--- src/rtl/dual_port_bank_arbiter.sv ---
// Two-port to NUM_BANK-bank arbiter: parallel grants for different banks,
// same-bank conflicts serialized by round-robin or fixed A priority.
//
// Ports:
//   clk, rst          clock, synchronous active-high reset
//   a_* / b_*         request ports (req/we/addr/wdata in, ready/rvalid/rdata out)
//   bank_en, bank_we  registered per-bank strobes
//   bank_addr         per-bank in-bank offset, bank i at slice i
//   bank_wdata        per-bank write data, bank i at slice i
//   bank_rdata        per-bank read data, valid the cycle after bank_en
//   conflict_cnt      saturating count of same-bank conflict cycles
//
// Build option: define BANK_ARB_RR_EN for round-robin conflict resolution;
// left undefined, port A always wins a same-bank conflict.

module dual_port_bank_arbiter #(
   parameter int ADDR_W    = 8,
   parameter int DATA_W    = 8,
   parameter int NUM_BANK  = 4,
   parameter int BANK_BITS = 2,
   parameter int CNT_W     = 16
) (
   input  logic                                    clk,
   input  logic                                    rst,
   input  logic                                    a_req,
   input  logic                                    a_we,
   input  logic [ADDR_W-1:0]                       a_addr,
   input  logic [DATA_W-1:0]                       a_wdata,
   output logic                                    a_ready,
   output logic                                    a_rvalid,
   output logic [DATA_W-1:0]                       a_rdata,
   input  logic                                    b_req,
   input  logic                                    b_we,
   input  logic [ADDR_W-1:0]                       b_addr,
   input  logic [DATA_W-1:0]                       b_wdata,
   output logic                                    b_ready,
   output logic                                    b_rvalid,
   output logic [DATA_W-1:0]                       b_rdata,
   output logic [NUM_BANK-1:0]                     bank_en,
   output logic [NUM_BANK-1:0]                     bank_we,
   output logic [NUM_BANK*(ADDR_W-BANK_BITS)-1:0]  bank_addr,
   output logic [NUM_BANK*DATA_W-1:0]              bank_wdata,
   input  logic [NUM_BANK*DATA_W-1:0]              bank_rdata,
   output logic [CNT_W-1:0]                        conflict_cnt
);

   localparam int OFF_W = ADDR_W - BANK_BITS;

   logic [BANK_BITS-1:0] bank_a;
   logic [BANK_BITS-1:0] bank_b;
   logic [NUM_BANK-1:0]  sel_a;
   logic [NUM_BANK-1:0]  sel_b;
   logic                 conflict;
   logic                 a_win;
   logic                 a_go;
   logic                 b_go;

   assign bank_a   = a_addr[ADDR_W-1 -: BANK_BITS];
   assign bank_b   = b_addr[ADDR_W-1 -: BANK_BITS];
   assign sel_a    = NUM_BANK'(1) << bank_a;
   assign sel_b    = NUM_BANK'(1) << bank_b;
   assign conflict = a_req & b_req & (bank_a == bank_b);

`ifdef BANK_ARB_RR_EN
   // rr_ptr = 1 means B is preferred on the next conflict
   logic rr_ptr;

   assign a_win = ~rr_ptr;

   // After a conflict the pointer moves to the port that just lost
   always_ff @(posedge clk) begin
      if (rst) begin
         rr_ptr <= 1'b0;
      end else if (conflict) begin
         rr_ptr <= a_win;
      end
   end
`else
   assign a_win = 1'b1;
`endif

   // Nothing is accepted during reset, since it would be discarded anyway
   assign a_go    = ~rst & a_req & (~conflict | a_win);
   assign b_go    = ~rst & b_req & (~conflict | ~a_win);
   assign a_ready = a_go;
   assign b_ready = b_go;

   always_ff @(posedge clk) begin
      if (rst) begin
         conflict_cnt <= '0;
      end else if (conflict && !(&conflict_cnt)) begin
         conflict_cnt <= conflict_cnt + CNT_W'(1);
      end
   end

   // Grant guarantees at most one port hits a given bank per cycle.
   // Idle banks keep their last offset and write data.
   always_ff @(posedge clk) begin
      if (rst) begin
         bank_en    <= '0;
         bank_we    <= '0;
         bank_addr  <= '0;
         bank_wdata <= '0;
      end else begin
         for (int i = 0; i < NUM_BANK; i++) begin
            if (a_go && sel_a[i]) begin
               bank_en[i]                     <= 1'b1;
               bank_we[i]                     <= a_we;
               bank_addr[i*OFF_W +: OFF_W]    <= a_addr[OFF_W-1:0];
               bank_wdata[i*DATA_W +: DATA_W] <= a_wdata;
            end else if (b_go && sel_b[i]) begin
               bank_en[i]                     <= 1'b1;
               bank_we[i]                     <= b_we;
               bank_addr[i*OFF_W +: OFF_W]    <= b_addr[OFF_W-1:0];
               bank_wdata[i*DATA_W +: DATA_W] <= b_wdata;
            end else begin
               bank_en[i] <= 1'b0;
               bank_we[i] <= 1'b0;
            end
         end
      end
   end

   // Read return: read flag and bank index travel two stages so rvalid
   // lines up with the cycle the bank macro presents its registered data.
   logic                 a_rd1;
   logic                 b_rd1;
   logic [BANK_BITS-1:0] a_bk1;
   logic [BANK_BITS-1:0] a_bk2;
   logic [BANK_BITS-1:0] b_bk1;
   logic [BANK_BITS-1:0] b_bk2;
   logic [DATA_W-1:0]    a_hold;
   logic [DATA_W-1:0]    b_hold;

   always_ff @(posedge clk) begin
      if (rst) begin
         a_rd1    <= 1'b0;
         b_rd1    <= 1'b0;
         a_bk1    <= '0;
         a_bk2    <= '0;
         b_bk1    <= '0;
         b_bk2    <= '0;
         a_rvalid <= 1'b0;
         b_rvalid <= 1'b0;
         a_hold   <= '0;
         b_hold   <= '0;
      end else begin
         a_rd1    <= a_go & ~a_we;
         b_rd1    <= b_go & ~b_we;
         a_bk1    <= bank_a;
         b_bk1    <= bank_b;
         a_rvalid <= a_rd1;
         b_rvalid <= b_rd1;
         a_bk2    <= a_bk1;
         b_bk2    <= b_bk1;
         if (a_rvalid) begin
            a_hold <= a_rdata;
         end
         if (b_rvalid) begin
            b_hold <= b_rdata;
         end
      end
   end

   // The bank macro output is already a register; the hold register keeps
   // the last returned word stable while rvalid is low.
   assign a_rdata = a_rvalid ? bank_rdata[int'(a_bk2)*DATA_W +: DATA_W]
                             : a_hold;
   assign b_rdata = b_rvalid ? bank_rdata[int'(b_bk2)*DATA_W +: DATA_W]
                             : b_hold;

endmodule

--- config.mk ---
export PLATFORM = asap7
export DESIGN_NAME = dual_port_bank_arbiter
export DESIGN_NICKNAME = d
export VERILOG_FILES = /design/src/rtl/dual_port_bank_arbiter.sv
export SDC_FILE = /design/constraint.sdc
export NUM_CORES = 1
export LEC_CHECK = 0
export BUFFER_PORTS_ARGS = -buffer_cell BUFx2_ASAP7_75t_R
export CORE_ASPECT_RATIO = 1.1
export CORE_MARGIN = 2
export CORE_UTILIZATION = 56
export CORNER = TC
export CTS_CLUSTER_SIZE = 25
export DETAILED_ROUTE_END_ITERATION = 8
export GPL_ROUTABILITY_DRIVEN = 0
export PLACE_DENSITY = 0.83
export SKIP_LAST_GASP = 1
export SYNTH_ARGS = -nofsm -noshare
export SYNTH_HDL_FRONTEND = slang
export SYNTH_SLANG_ARGS = --single-unit
export TNS_END_PERCENT = 10
--- constraint.sdc ---
# times in ps, capacitances in fF
create_clock -name clk -period 308 [get_ports clk]
set_input_delay 46.2 -clock clk [delete_from_list [all_inputs] [get_ports clk]]
set_output_delay 46.2 -clock clk [all_outputs]
set_load 0.5 [all_outputs]
# Word level (Yosys, flattened, before mapping)
# Index checks and enable logic that the tools add are counted.
# op_classes
add_sub_neg,1
eq_ne,1
shift,4
n_mux,34
bitwise,11
n_reduce_logical,15
# ops
operator,count
$mux W8,10
$shiftx A32 B6 Y8,2
$mux W6,8
$add A16 B1 Y16 const B,1
$mux W1,16
$reduce_and A16 Y1,1
$logic_and A1 B1 Y1,9
$reduce_bool A2 Y1,4
$shl A1 B2 Y4 const A,2
$and A1 B1 Y1,7
$not A1 Y1,4
$eq A2 B2 Y1,1
$logic_not A1 Y1,1
# totals
reg_bits,108
in_bits,70
out_inout_bits,100
word_cells,87

# Depth between registers and ports, before layout
# Gate-level depths: netlist of the first run.
# logic_depth
word_depth,7
depth_mapped,7
depth_no_buf,5

# Worst setup path after synthesis of the first run
# No wires, ideal clock.
# synth_path
path_type,flip-flop to flip-flop
start,register conflict_cnt[15]
end,register conflict_cnt[2]
setup_ps,20.3
arrival_ps,243.5
t_required_ps,287.7
slack_ps,44.2
path_stages_with_launch,7
cell_sequence,DFFHQNx1 > OR4x1 > BUFx2 > OR4x1 > BUFx6f > NAND2x1 > AND3x1
# synth_between
elab_chain_len,3
# synth_rtl
element,line_no,text
start: declaration,44,output logic [CNT_W-1:0] conflict_cnt
start signal: assignment,92,conflict_cnt <= conflict_cnt + CNT_W'(1);
$reduce_and A16 Y1,91,end else if (conflict && !(&conflict_cnt)) begin
$logic_not A1 Y1,91,
$logic_and A1 B1 Y1,91,
# No other way between the ends.
# A chain may end at the register's enable or synchronous reset.

# Worst setup path in the final report of the first run
# layout_path
start,register b_bk2[1]
end,output b_rdata[3]
# layout_between
elab_chain_len,2
# layout_rtl
element,line_no,text
start: declaration,131,logic [BANK_BITS-1:0] b_bk2;
start signal: assignment,155,b_bk2 <= b_bk1;
$shiftx A32 B6 Y8,169,assign b_rdata = b_rvalid ? bank_rdata[int'(b_bk2)*DATA_W +: DATA_W]
$mux W8,169,
end: declaration,38,"output logic [DATA_W-1:0] b_rdata,"
# No other way between the ends.

==> results of run 1 <==
[area by class of cell]
cell class	instances	area, um^2	share of cell area, %
clock buffer	11	1.56	1.39
clock inverter	4	0.671	0.597
inverter	114	5.02	4.46
multi-input combinational	473	54.5	48.4
sequential	108	31.5	28.0
tap	100	2.92	2.59
timing repair buffer	209	16.3	14.5
[synth_stat cells, drive strengths merged, types with 4 or more instances]
cell type and instances:
AO221 28, INV 114, AOI21 6, AND5 35, AO211 28, AO31 5, OR4 11, OR5 4
OA21 20, OA211 105, NAND2 51, AND3 16, NOR2 31, BUF 80, AND2 15, AO21 62
AND4 33, DFFHQN 108, OR3 5
[per-layer routing]
metal | share of wire [%] | up-vias | track usage [%]
M7 | 0 | - | 0
M6 | 0.081 | 0 | 0
M5 | 8.2 | 2 | 5.28
M4 | 15 | 144 | 3.83
M3 | 43 | 736 | 16.9
M2 | 34 | 4168 | 21.6
M1 | - | 3105 | -
[worst max-delay path by stage]
stage | to | slack, ps
after floorplan | conflict_cnt[2] | 44
after global placement | bank_we[2] | 24
after detailed placement | conflict_cnt[2] | 21
after CTS | b_rdata[2] | -11
after global routing | b_rdata[4] | -24
final | b_rdata[3] | -12
[timing repair]
| item | in CTS | in global routing |
|---|---|---|
| gates resized for setup | 2 | 0 |
| hold buffers | 1 | 1 |
| hold endpoints to repair | 1 | 1 |
| gates cloned | 0 | 0 |
| setup endpoints to repair | 16 | 16 |
[registers in the layout, indices dropped and copies added, names as in the netlist, 4 cells and up]
| signal | count |
|---|---|
| a_hold | 8 |
| b_hold | 8 |
| bank_addr | 24 |
| bank_en | 4 |
| bank_wdata | 32 |
| bank_we | 4 |
| conflict_cnt | 16 |
[through the flow]
step                      cells  hold WS, ps
final                      1019         7.50
after global placement     1002         49.0
after detailed placement   1002         49.1
after floorplan             775         48.9
after global routing       1019         5.80
after CTS                  1018        0.428
[kinds of logic (layout without fill, tap and decap cells)]
family,Yosys count,count (layout)
AND/OR/NAND/NOR,207,207
XOR/XNOR,4,4
AO/OA/AOI/OAI,262,262
buffers and inverters,194,338
flip-flops,108,108
[tightest hold or removal path: stages]
cell and delay [ps]:
BUFx2 21, OR4x1 19, INVx1 7
[where the power goes]
part | internal (mW) | switching, mW | leakage [nW] | total, mW
logic | 0.105 | 0.105 | 72.0 | 0.210
registers | 0.436 | 0.00586 | 24.0 | 0.442
clock network | 0.109 | 0.147 | 2.68 | 0.256
total | 0.650 | 0.258 | 98.7 | 0.908
==> flow_metrics.env, run 1 <==
export IMPL_slowest_stage="DFFHQNx1"
export IMPL_drtPass1Iterations=5
export IMPL_wl_m4_um=363
export IMPL_drt_wl_total_um=2460
export IMPL_p_leak_nw=98.7
export IMPL_ios=170
export IMPL_fin_nets=985
export IMPL_numClockSinks=108
export IMPL_failed_checks="negative setup slack"
export IMPL_cts_tree="built"
export IMPL_worstPathCellList="BUFx10 -> NAND2x1 -> OA211x2 -> NOR2x1 -> OA21x2 -> BUFx2"
export IMPL_die_w_um=16.5
export IMPL_final_common_cell="BUFx2"
export IMPL_period_needed_ps=320
export IMPL_power_mw=0.908
export IMPL_postSynth_asyncResetShare_pct=0
export IMPL_slew_limit_headroom_pct=64.3
export IMPL_clock_latency_ps=69
export IMPL_critPathLaunch="b_bk2[1]"
export IMPL_layout_common_cells="BUFx2, INVx1, DFFHQNx1"
export IMPL_portBuffers=169
export IMPL_nFillCells=915
export IMPL_yosysUniqueCellTypes=31
export IMPL_hold_end="b_rd1"
export IMPL_vias=8155
export IMPL_initial_core_util_pct=57.6
export IMPL_ctsRootBufferMaster="BUFx4"
export IMPL_setup_viol=16
export IMPL_die_area_um2=294
export IMPL_synth_avg_cell_area_um2=0.125
export IMPL_yosysWarningCount=1
export IMPL_dpl_cell_area_um2=110
export IMPL_grt_max_degree=68
export IMPL_utilization_pct=66.8
export IMPL_tns_ps=-108
export IMPL_rrSetupSlack_ps=17
export IMPL_hp_start="b_we"
export IMPL_synth_fp_nets=845
export IMPL_synthFlopType="DFFHQNx1"
export IMPL_reg2regPathDepth=4
export IMPL_synth_compound_area_share_pct=34.7
export IMPL_period_share_pct=104
export IMPL_crit_type="flop to output port"
export IMPL_clkTransAtPathRegs_ps=32
export IMPL_remaining_drc_errors=0
export IMPL_cts_max_path_buffers=2
export IMPL_hpwl_um=1890
export IMPL_synth_comb_area_leader="compound AO/OA/AOI/OAI gates"
export IMPL_synthAdderAreaFrac_pct=0
export IMPL_cp_arrival_ps=274
export IMPL_rr_endpoint="conflict_cnt[2]"
export IMPL_hold_depth=3
export IMPL_powerDensity_nw_per_um2=8070
export IMPL_wire_per_inst_um=2.42
export IMPL_fmax_mhz=3120
export IMPL_r2r_start="conflict_cnt[3]"
export IMPL_ys_ff_latch=108
export IMPL_grt_pass1_vias=7017
export IMPL_die_h_um=17.8
export IMPL_cp_max_fo=32
export IMPL_drt_m2_wl_um=831
export IMPL_grt_pass1_wl_um=3720
export IMPL_cp_num_buf_inv=2
export IMPL_post_place_ws_ps=21.2
export IMPL_synth_top_area_share_pct=32.5
export IMPL_final_hold_violation_count=0
export IMPL_max_stage_delay_ps=57
export IMPL_post_cts_setup_buffers=0
export IMPL_drive_gt1_share_pct=44.5
export IMPL_antenna_left=0
export IMPL_skew_ps=4.92
export IMPL_cts_made_buffers=9
export IMPL_vias_per_cell=8.00
export IMPL_rows=50
export IMPL_crit_path_end_kind="output port"
export IMPL_hold_path_class="input pin to flop"
export IMPL_ir_drop_uv=2640
export IMPL_cp_depth=6
export IMPL_h_tree_depth=3
export IMPL_fin_ws_ps=-12.4
export IMPL_syn_area_um2=96.9
export IMPL_start_kind="flop"
export IMPL_core_area_um2=168
export IMPL_cp_top_family="flip-flops"
export IMPL_synth_simple_area_share_pct=20.8
export IMPL_track_usage_pct=9.64
export IMPL_yosysTopAreaCell="DFFHQNx1"
export IMPL_max_cap_viol_count=0
export IMPL_worst_pin_slew_ps=114
export IMPL_synth_xor_area_share_pct=0.662
export IMPL_finalInstanceArea_um2=112
export IMPL_synthCells=775
export IMPL_synth_area_top_cells="DFFHQNx1, OA211x2, AO211x2, BUFx2, AO21x1"
export IMPL_yosysSeqAreaShare_pct=32.5
export IMPL_grt_overflow=0
export IMPL_slew_violations=0
export IMPL_diodes=0
export IMPL_worstPathRequired_ps=262
export IMPL_wl_m3_um=1060
export IMPL_syn_to_final_growth_pct=16.0
export IMPL_drtIter0Drc=366
export IMPL_rsz0062_at_grt="yes"
export IMPL_status="finished with violations"
(Power assumes the default switching activity.)
==> run 2: changes to the inputs <==
--- a/config.mk
+++ b/config.mk
@@ -14,6 +14,7 @@
 export DETAILED_ROUTE_END_ITERATION = 8
 export GPL_ROUTABILITY_DRIVEN = 0
 export PLACE_DENSITY = 0.83
+export REMOVE_ABC_BUFFERS = 1
 export SKIP_LAST_GASP = 1
 export SYNTH_ARGS = -nofsm -noshare
 export SYNTH_HDL_FRONTEND = slang
==> flow_metrics.env, run 2 (synthesis gave the netlist of run 1 again) <==
export IMPL_wire_per_inst_um=2.48
export IMPL_cp_arrival_ps=273
export IMPL_drt_m2_wl_um=839
export IMPL_wl_m3_um=1180
export IMPL_layout_common_cells="BUFx2, INVx1, DFFHQNx1"
export IMPL_status="finished with violations"
export IMPL_clock_latency_ps=68
export IMPL_clkTransAtPathRegs_ps=30
export IMPL_ir_drop_uv=3100
export IMPL_reg_largest_list="bank_wdata (32), bank_addr (24), conflict_cnt (16)"
export IMPL_start_kind="flop"
export IMPL_core_area_um2=168
export IMPL_numClockSinks=108
export IMPL_ios=170
export IMPL_rsz0062_at_grt="yes"
export IMPL_worst_pin_slew_ps=123
export IMPL_setup_viol=16
export IMPL_drive_gt1_share_pct=44.4
export IMPL_grt_pass1_vias=7298
export IMPL_h_tree_depth=3
export IMPL_portBuffers=169
export IMPL_dp_cells=1002
export IMPL_seq_area_um2=31.5
export IMPL_crit_type="flop to output port"
export IMPL_hold_depth=2
export IMPL_regMostFlops="bank_wdata"
export IMPL_p_leak_nw=98.3
export IMPL_crit_path_end_kind="output port"
export IMPL_syn_to_final_growth_pct=15.6
export IMPL_worstPathRequired_ps=262
export IMPL_period_share_pct=104
export IMPL_cts_max_path_buffers=2
export IMPL_failed_checks="negative setup slack"
export IMPL_vias=8285
export IMPL_powerDensity_nw_per_um2=8060
export IMPL_fin_nets=983
export IMPL_hpwl_um=1880
export IMPL_largest_reg_flops=32
export IMPL_slew_violations=0
export IMPL_slew_limit_headroom_pct=61.4
export IMPL_multi_input_area_um2=54.5
export IMPL_final_common_cell="BUFx2"
export IMPL_reg2regPathDepth=4
export IMPL_remaining_drc_errors=0
export IMPL_hold_path_class="input pin to flop"
export IMPL_utilization_pct=66.6
export IMPL_die_area_um2=294
export IMPL_grt_max_degree=58
export IMPL_grt_overflow=0
export IMPL_vias_per_cell=8.15
export IMPL_initial_core_util_pct=57.6
export IMPL_hold_buffers=0
export IMPL_final_hold_violation_count=0
export IMPL_post_place_ws_ps=7.70
export IMPL_fin_ws_ps=-10.8
export IMPL_nFillCells=945
export IMPL_die_h_um=17.8
export IMPL_tns_ps=-119
export IMPL_fmax_mhz=3140
export IMPL_skew_ps=4.00
export IMPL_track_usage_pct=9.89
export IMPL_die_w_um=16.5
export IMPL_fin_cells=1017
export IMPL_dpl_cell_area_um2=110
export IMPL_wl_m4_um=365
export IMPL_cp_max_fo=32
export IMPL_post_cts_setup_buffers=0
export IMPL_grt_pass1_wl_um=3840
export IMPL_drtIter0Drc=241
export IMPL_drt_wl_total_um=2520
export IMPL_ctsRootBufferMaster="BUFx4"
export IMPL_antenna_left=0
export IMPL_rows=50
export IMPL_cts_made_buffers=9
export IMPL_cts_tree="built"
export IMPL_diodes=0
export IMPL_drtPass1Iterations=4
export IMPL_max_cap_viol_count=0
export IMPL_period_needed_ps=319
export IMPL_finalInstanceArea_um2=112
[run 2: cell count changes in the layout (fill, tap and decap cells not counted)]
cell / delta
BUFx2: -2
INVx6: -1
CKINVDCx6p67: -1
BUFx6f: +4
BUFx10: -1
BUFx3: -3
BUFx4f: +2
INVx3: +2
INVx5: -2
[run 2: what timing repair did]
| action | in CTS | in global routing |
|---|---|---|
| hold endpoints to repair | 0 | 0 |
| gates cloned | 0 | 0 |
| endpoints found under the setup margin | 16 | 16 |
| gates resized for setup | 2 | 0 |
[run 2: layout make-up]
| cell class | count | share of cell area [%] |
|---|---|---|
| Sequential cell | 108 | 28.1 |
| Tap cell | 100 | 2.60 |
| Multi-Input combinational cell | 473 | 48.6 |
| Inverter | 114 | 4.47 |
| Clock buffer | 13 | 1.60 |
| Clock inverter | 2 | 0.130 |
| Timing Repair Buffer | 207 | 14.5 |
[run 2: report_power, final]
group | switching (mW) | internal [mW]
logic | 0.106 | 0.105
clock network | 0.136 | 0.113
registers | 0.00579 | 0.437
total | 0.248 | 0.655
[run 2: final timing paths]
path                                       start              end  slack [ps]
worst min register to register             a_rd1         a_rvalid          46
worst min-delay path                   b_addr[7]         b_bk1[1]           4
worst max-delay path                    b_bk2[1]       b_rdata[0]         -11
worst max register to register  conflict_cnt[10]  conflict_cnt[2]          16
[run 2: per-layer routing]
layer	share of wire (%)	GRT usage, %	vias up
M2	33	21.8	4315
M3	47	19.2	739
M6	0.040	0	0
M4	14	3.43	128
M1	-	-	3101
M7	0	0	-
M5	5.4	3.91	2
[run 2: metrics by stage]
stage	total power, mW	hold slack [ps]
CTS	0.903	1.23
finish	0.903	3.86
floorplan	0.590	40.9
detailed placement	0.671	49.2
global placement	0.669	49.0
global route	0.925	0.553
[run 2: critical path: stages (launching register included)]
cell	delay, ps
DFFHQNx1	57
BUFx10	34
NAND2x1	20
OA211x2	29
NOR2x1	13
OA21x2	25
BUFx2	19
==> run 3: changes to the inputs <==
--- a/config.mk
+++ b/config.mk
@@ -13,6 +13,7 @@
 export CTS_CLUSTER_SIZE = 25
 export DETAILED_ROUTE_END_ITERATION = 8
 export GPL_ROUTABILITY_DRIVEN = 0
+export MAX_ROUTING_LAYER = M5
 export PLACE_DENSITY = 0.83
 export REMOVE_ABC_BUFFERS = 1
 export SKIP_LAST_GASP = 1
==> flow_metrics.env, run 3 (synthesis gave the netlist of run 1 again) <==
export IMPL_antenna_left=0
export IMPL_cts_max_path_buffers=2
export IMPL_rr_endpoint="conflict_cnt[2]"
export IMPL_clkTransAtPathRegs_ps=33
export IMPL_m3_usage_pct=19.0
export IMPL_powerDensity_nw_per_um2=7900
export IMPL_nFillCells=924
export IMPL_status="finished with violations"
export IMPL_failed_checks="negative setup slack"
export IMPL_core_area_um2=168
export IMPL_dpl_cell_area_um2=110
export IMPL_drt_m2_wl_um=834
export IMPL_grt_max_degree=63
export IMPL_clock_latency_ps=69
export IMPL_max_stage_delay_ps=58
export IMPL_hold_depth=3
export IMPL_hpwl_um=1900
export IMPL_m4_usage_pct=3.77
export IMPL_period_needed_ps=324
export IMPL_wire_per_inst_um=2.48
export IMPL_worstPathRequired_ps=262
export IMPL_vias=8264
export IMPL_skew_ps=5.26
export IMPL_max_cap_viol_count=0
export IMPL_cts_made_buffers=9
export IMPL_ios=170
export IMPL_reg_largest_list="bank_wdata (32), bank_addr (24), conflict_cnt (16)"
export IMPL_top_usage_layer="M2"
export IMPL_rrSetupSlack_ps=17
export IMPL_crit_path_end_kind="output port"
export IMPL_layout_common_cells="BUFx2, INVx1, DFFHQNx1"
export IMPL_cp_num_buf_inv=2
export IMPL_vias_per_cell=8.10
export IMPL_cp_arrival_ps=277
export IMPL_die_w_um=16.5
export IMPL_initial_core_util_pct=57.6
export IMPL_h_tree_depth=3
export IMPL_ctsRootBufferMaster="BUFx4"
export IMPL_slew_violations=0
export IMPL_fin_ws_ps=-15.7
export IMPL_die_h_um=17.8
export IMPL_fin_nets=985
export IMPL_die_area_um2=294
export IMPL_portBuffers=169
export IMPL_cp_max_fo=32
export IMPL_final_hold_violation_count=0
export IMPL_worstPathCellList="BUFx10 -> NAND2x1 -> OA211x2 -> NOR2x1 -> OA21x2 -> BUFx2"
export IMPL_setup_viol=16
export IMPL_numClockSinks=108
export IMPL_largest_reg_flops=32
export IMPL_grt_pass1_vias=7281
export IMPL_post_cts_setup_buffers=0
export IMPL_drt_wl_total_um=2530
export IMPL_hold_path_class="input pin to flop"
export IMPL_regMostFlops="bank_wdata"
export IMPL_final_common_cell="BUFx2"
export IMPL_rows=50
export IMPL_drtIter0Drc=318
export IMPL_track_usage_pct=13.1
export IMPL_slew_limit_headroom_pct=59.9
export IMPL_syn_to_final_growth_pct=15.7
export IMPL_dp_cells=1002
export IMPL_worst_pin_slew_ps=128
export IMPL_period_share_pct=105
export IMPL_drive_gt1_share_pct=44.6
export IMPL_reg2regPathDepth=4
export IMPL_grt_use_m2_pct=22.0
export IMPL_start_kind="flop"
export IMPL_finalInstanceArea_um2=112
export IMPL_cp_top_family="flip-flops"
export IMPL_grt_overflow=0
export IMPL_diodes=0
export IMPL_wl_m4_um=370
export IMPL_slowest_stage="DFFHQNx1"
export IMPL_ir_drop_uv=2960
export IMPL_hold_end="b_rd1"
export IMPL_fmax_mhz=3090
export IMPL_wl_m3_um=1160
export IMPL_r2r_start="conflict_cnt[10]"
export IMPL_hp_start="b_we"
export IMPL_p_leak_nw=98.0
export IMPL_drtPass1Iterations=4
export IMPL_remaining_drc_errors=0
export IMPL_fin_cells=1020
export IMPL_grt_pass1_wl_um=3870
export IMPL_cts_tree="built"
export IMPL_crit_type="flop to output port"
export IMPL_rsz0062_at_grt="yes"
==> run 3: changes by cell type in the layout (fill, tap and decap cells not counted), sizes merged <==
| cell | delta |
|---|---|
| INV | +2 |
| CKINVDC | +1 |
==> run 3: per-layer routing <==
| layer | share of wire, % | up-vias |
|---|---|---|
| M7 | 0 | - |
| M6 | 0 | 0 |
| M5 | 6.7 | 0 |
| M4 | 15 | 144 |
| M3 | 46 | 759 |
| M2 | 33 | 4255 |
| M1 | - | 3106 |
==> run 3: how the worst max path moves through the flow <==
stage               cells past startpoint          to       from  slack [ps]
floorplan                               5  bank_we[2]        rst        -329
global placement                        8  bank_we[2]  a_addr[6]          12
detailed placement                      8  bank_we[2]  a_addr[6]           8
CTS                                     6  a_rdata[4]   a_bk2[1]         -15
global route                            6  b_rdata[2]   b_bk2[1]         -24
finish                                  6  b_rdata[2]   b_bk2[1]         -16
==> run 3: tightest hold or removal path: stages <==
cell and delay, ps:
BUFx2 20, OR4x1 18, INVx1 6
==> run 3: power by group <==
group	total, mW	internal, mW	switching (mW)	leakage [nW]
sequential	0.442	0.436	0.00585	24.0
combinational	0.212	0.106	0.106	71.8
clock	0.232	0.0830	0.149	2.15
total	0.887	0.625	0.261	98.0
==> run 3: area by class of cell <==
| type | count | area [um^2] | share of cell area (%) |
|---|---|---|---|
| tap | 100 | 2.92 | 2.60 |
| clock inverter | 5 | 0.714 | 0.637 |
| sequential | 108 | 31.5 | 28.1 |
| inverter | 114 | 5.02 | 4.47 |
| clock buffer | 11 | 1.24 | 1.10 |
| multi-input combinational | 473 | 54.5 | 48.5 |
| timing repair buffer | 209 | 16.4 | 14.6 |
==> run 3: repair_timing <==
item | in CTS | in global routing
endpoints found under the hold margin | 0 | 2
gates resized for setup | 1 | 1
hold buffers | 0 | 2
setup endpoints to repair | 16 | 16
pin swaps | 0 | 0
cloned | 0 | 0
==> run 3: through the flow <==
stage | setup TNS, ps | total power, mW | utilization, % | worst slack (ps) | hold slack (ps)
2_1_floorplan | -23825 | 0.590 | - | -329 | 40.9
3_3_place_gp | 0 | 0.669 | 65.3 | 11.8 | 49.3
3_5_place_dp | 0 | 0.670 | 65.3 | 8.47 | 49.8
4_1_cts | -187 | 0.886 | 66.5 | -15.2 | 0.292
5_1_grt | -335 | 0.909 | 66.6 | -24.3 | 0.612
6_report | -173 | 0.887 | 66.6 | -15.7 | 3.54
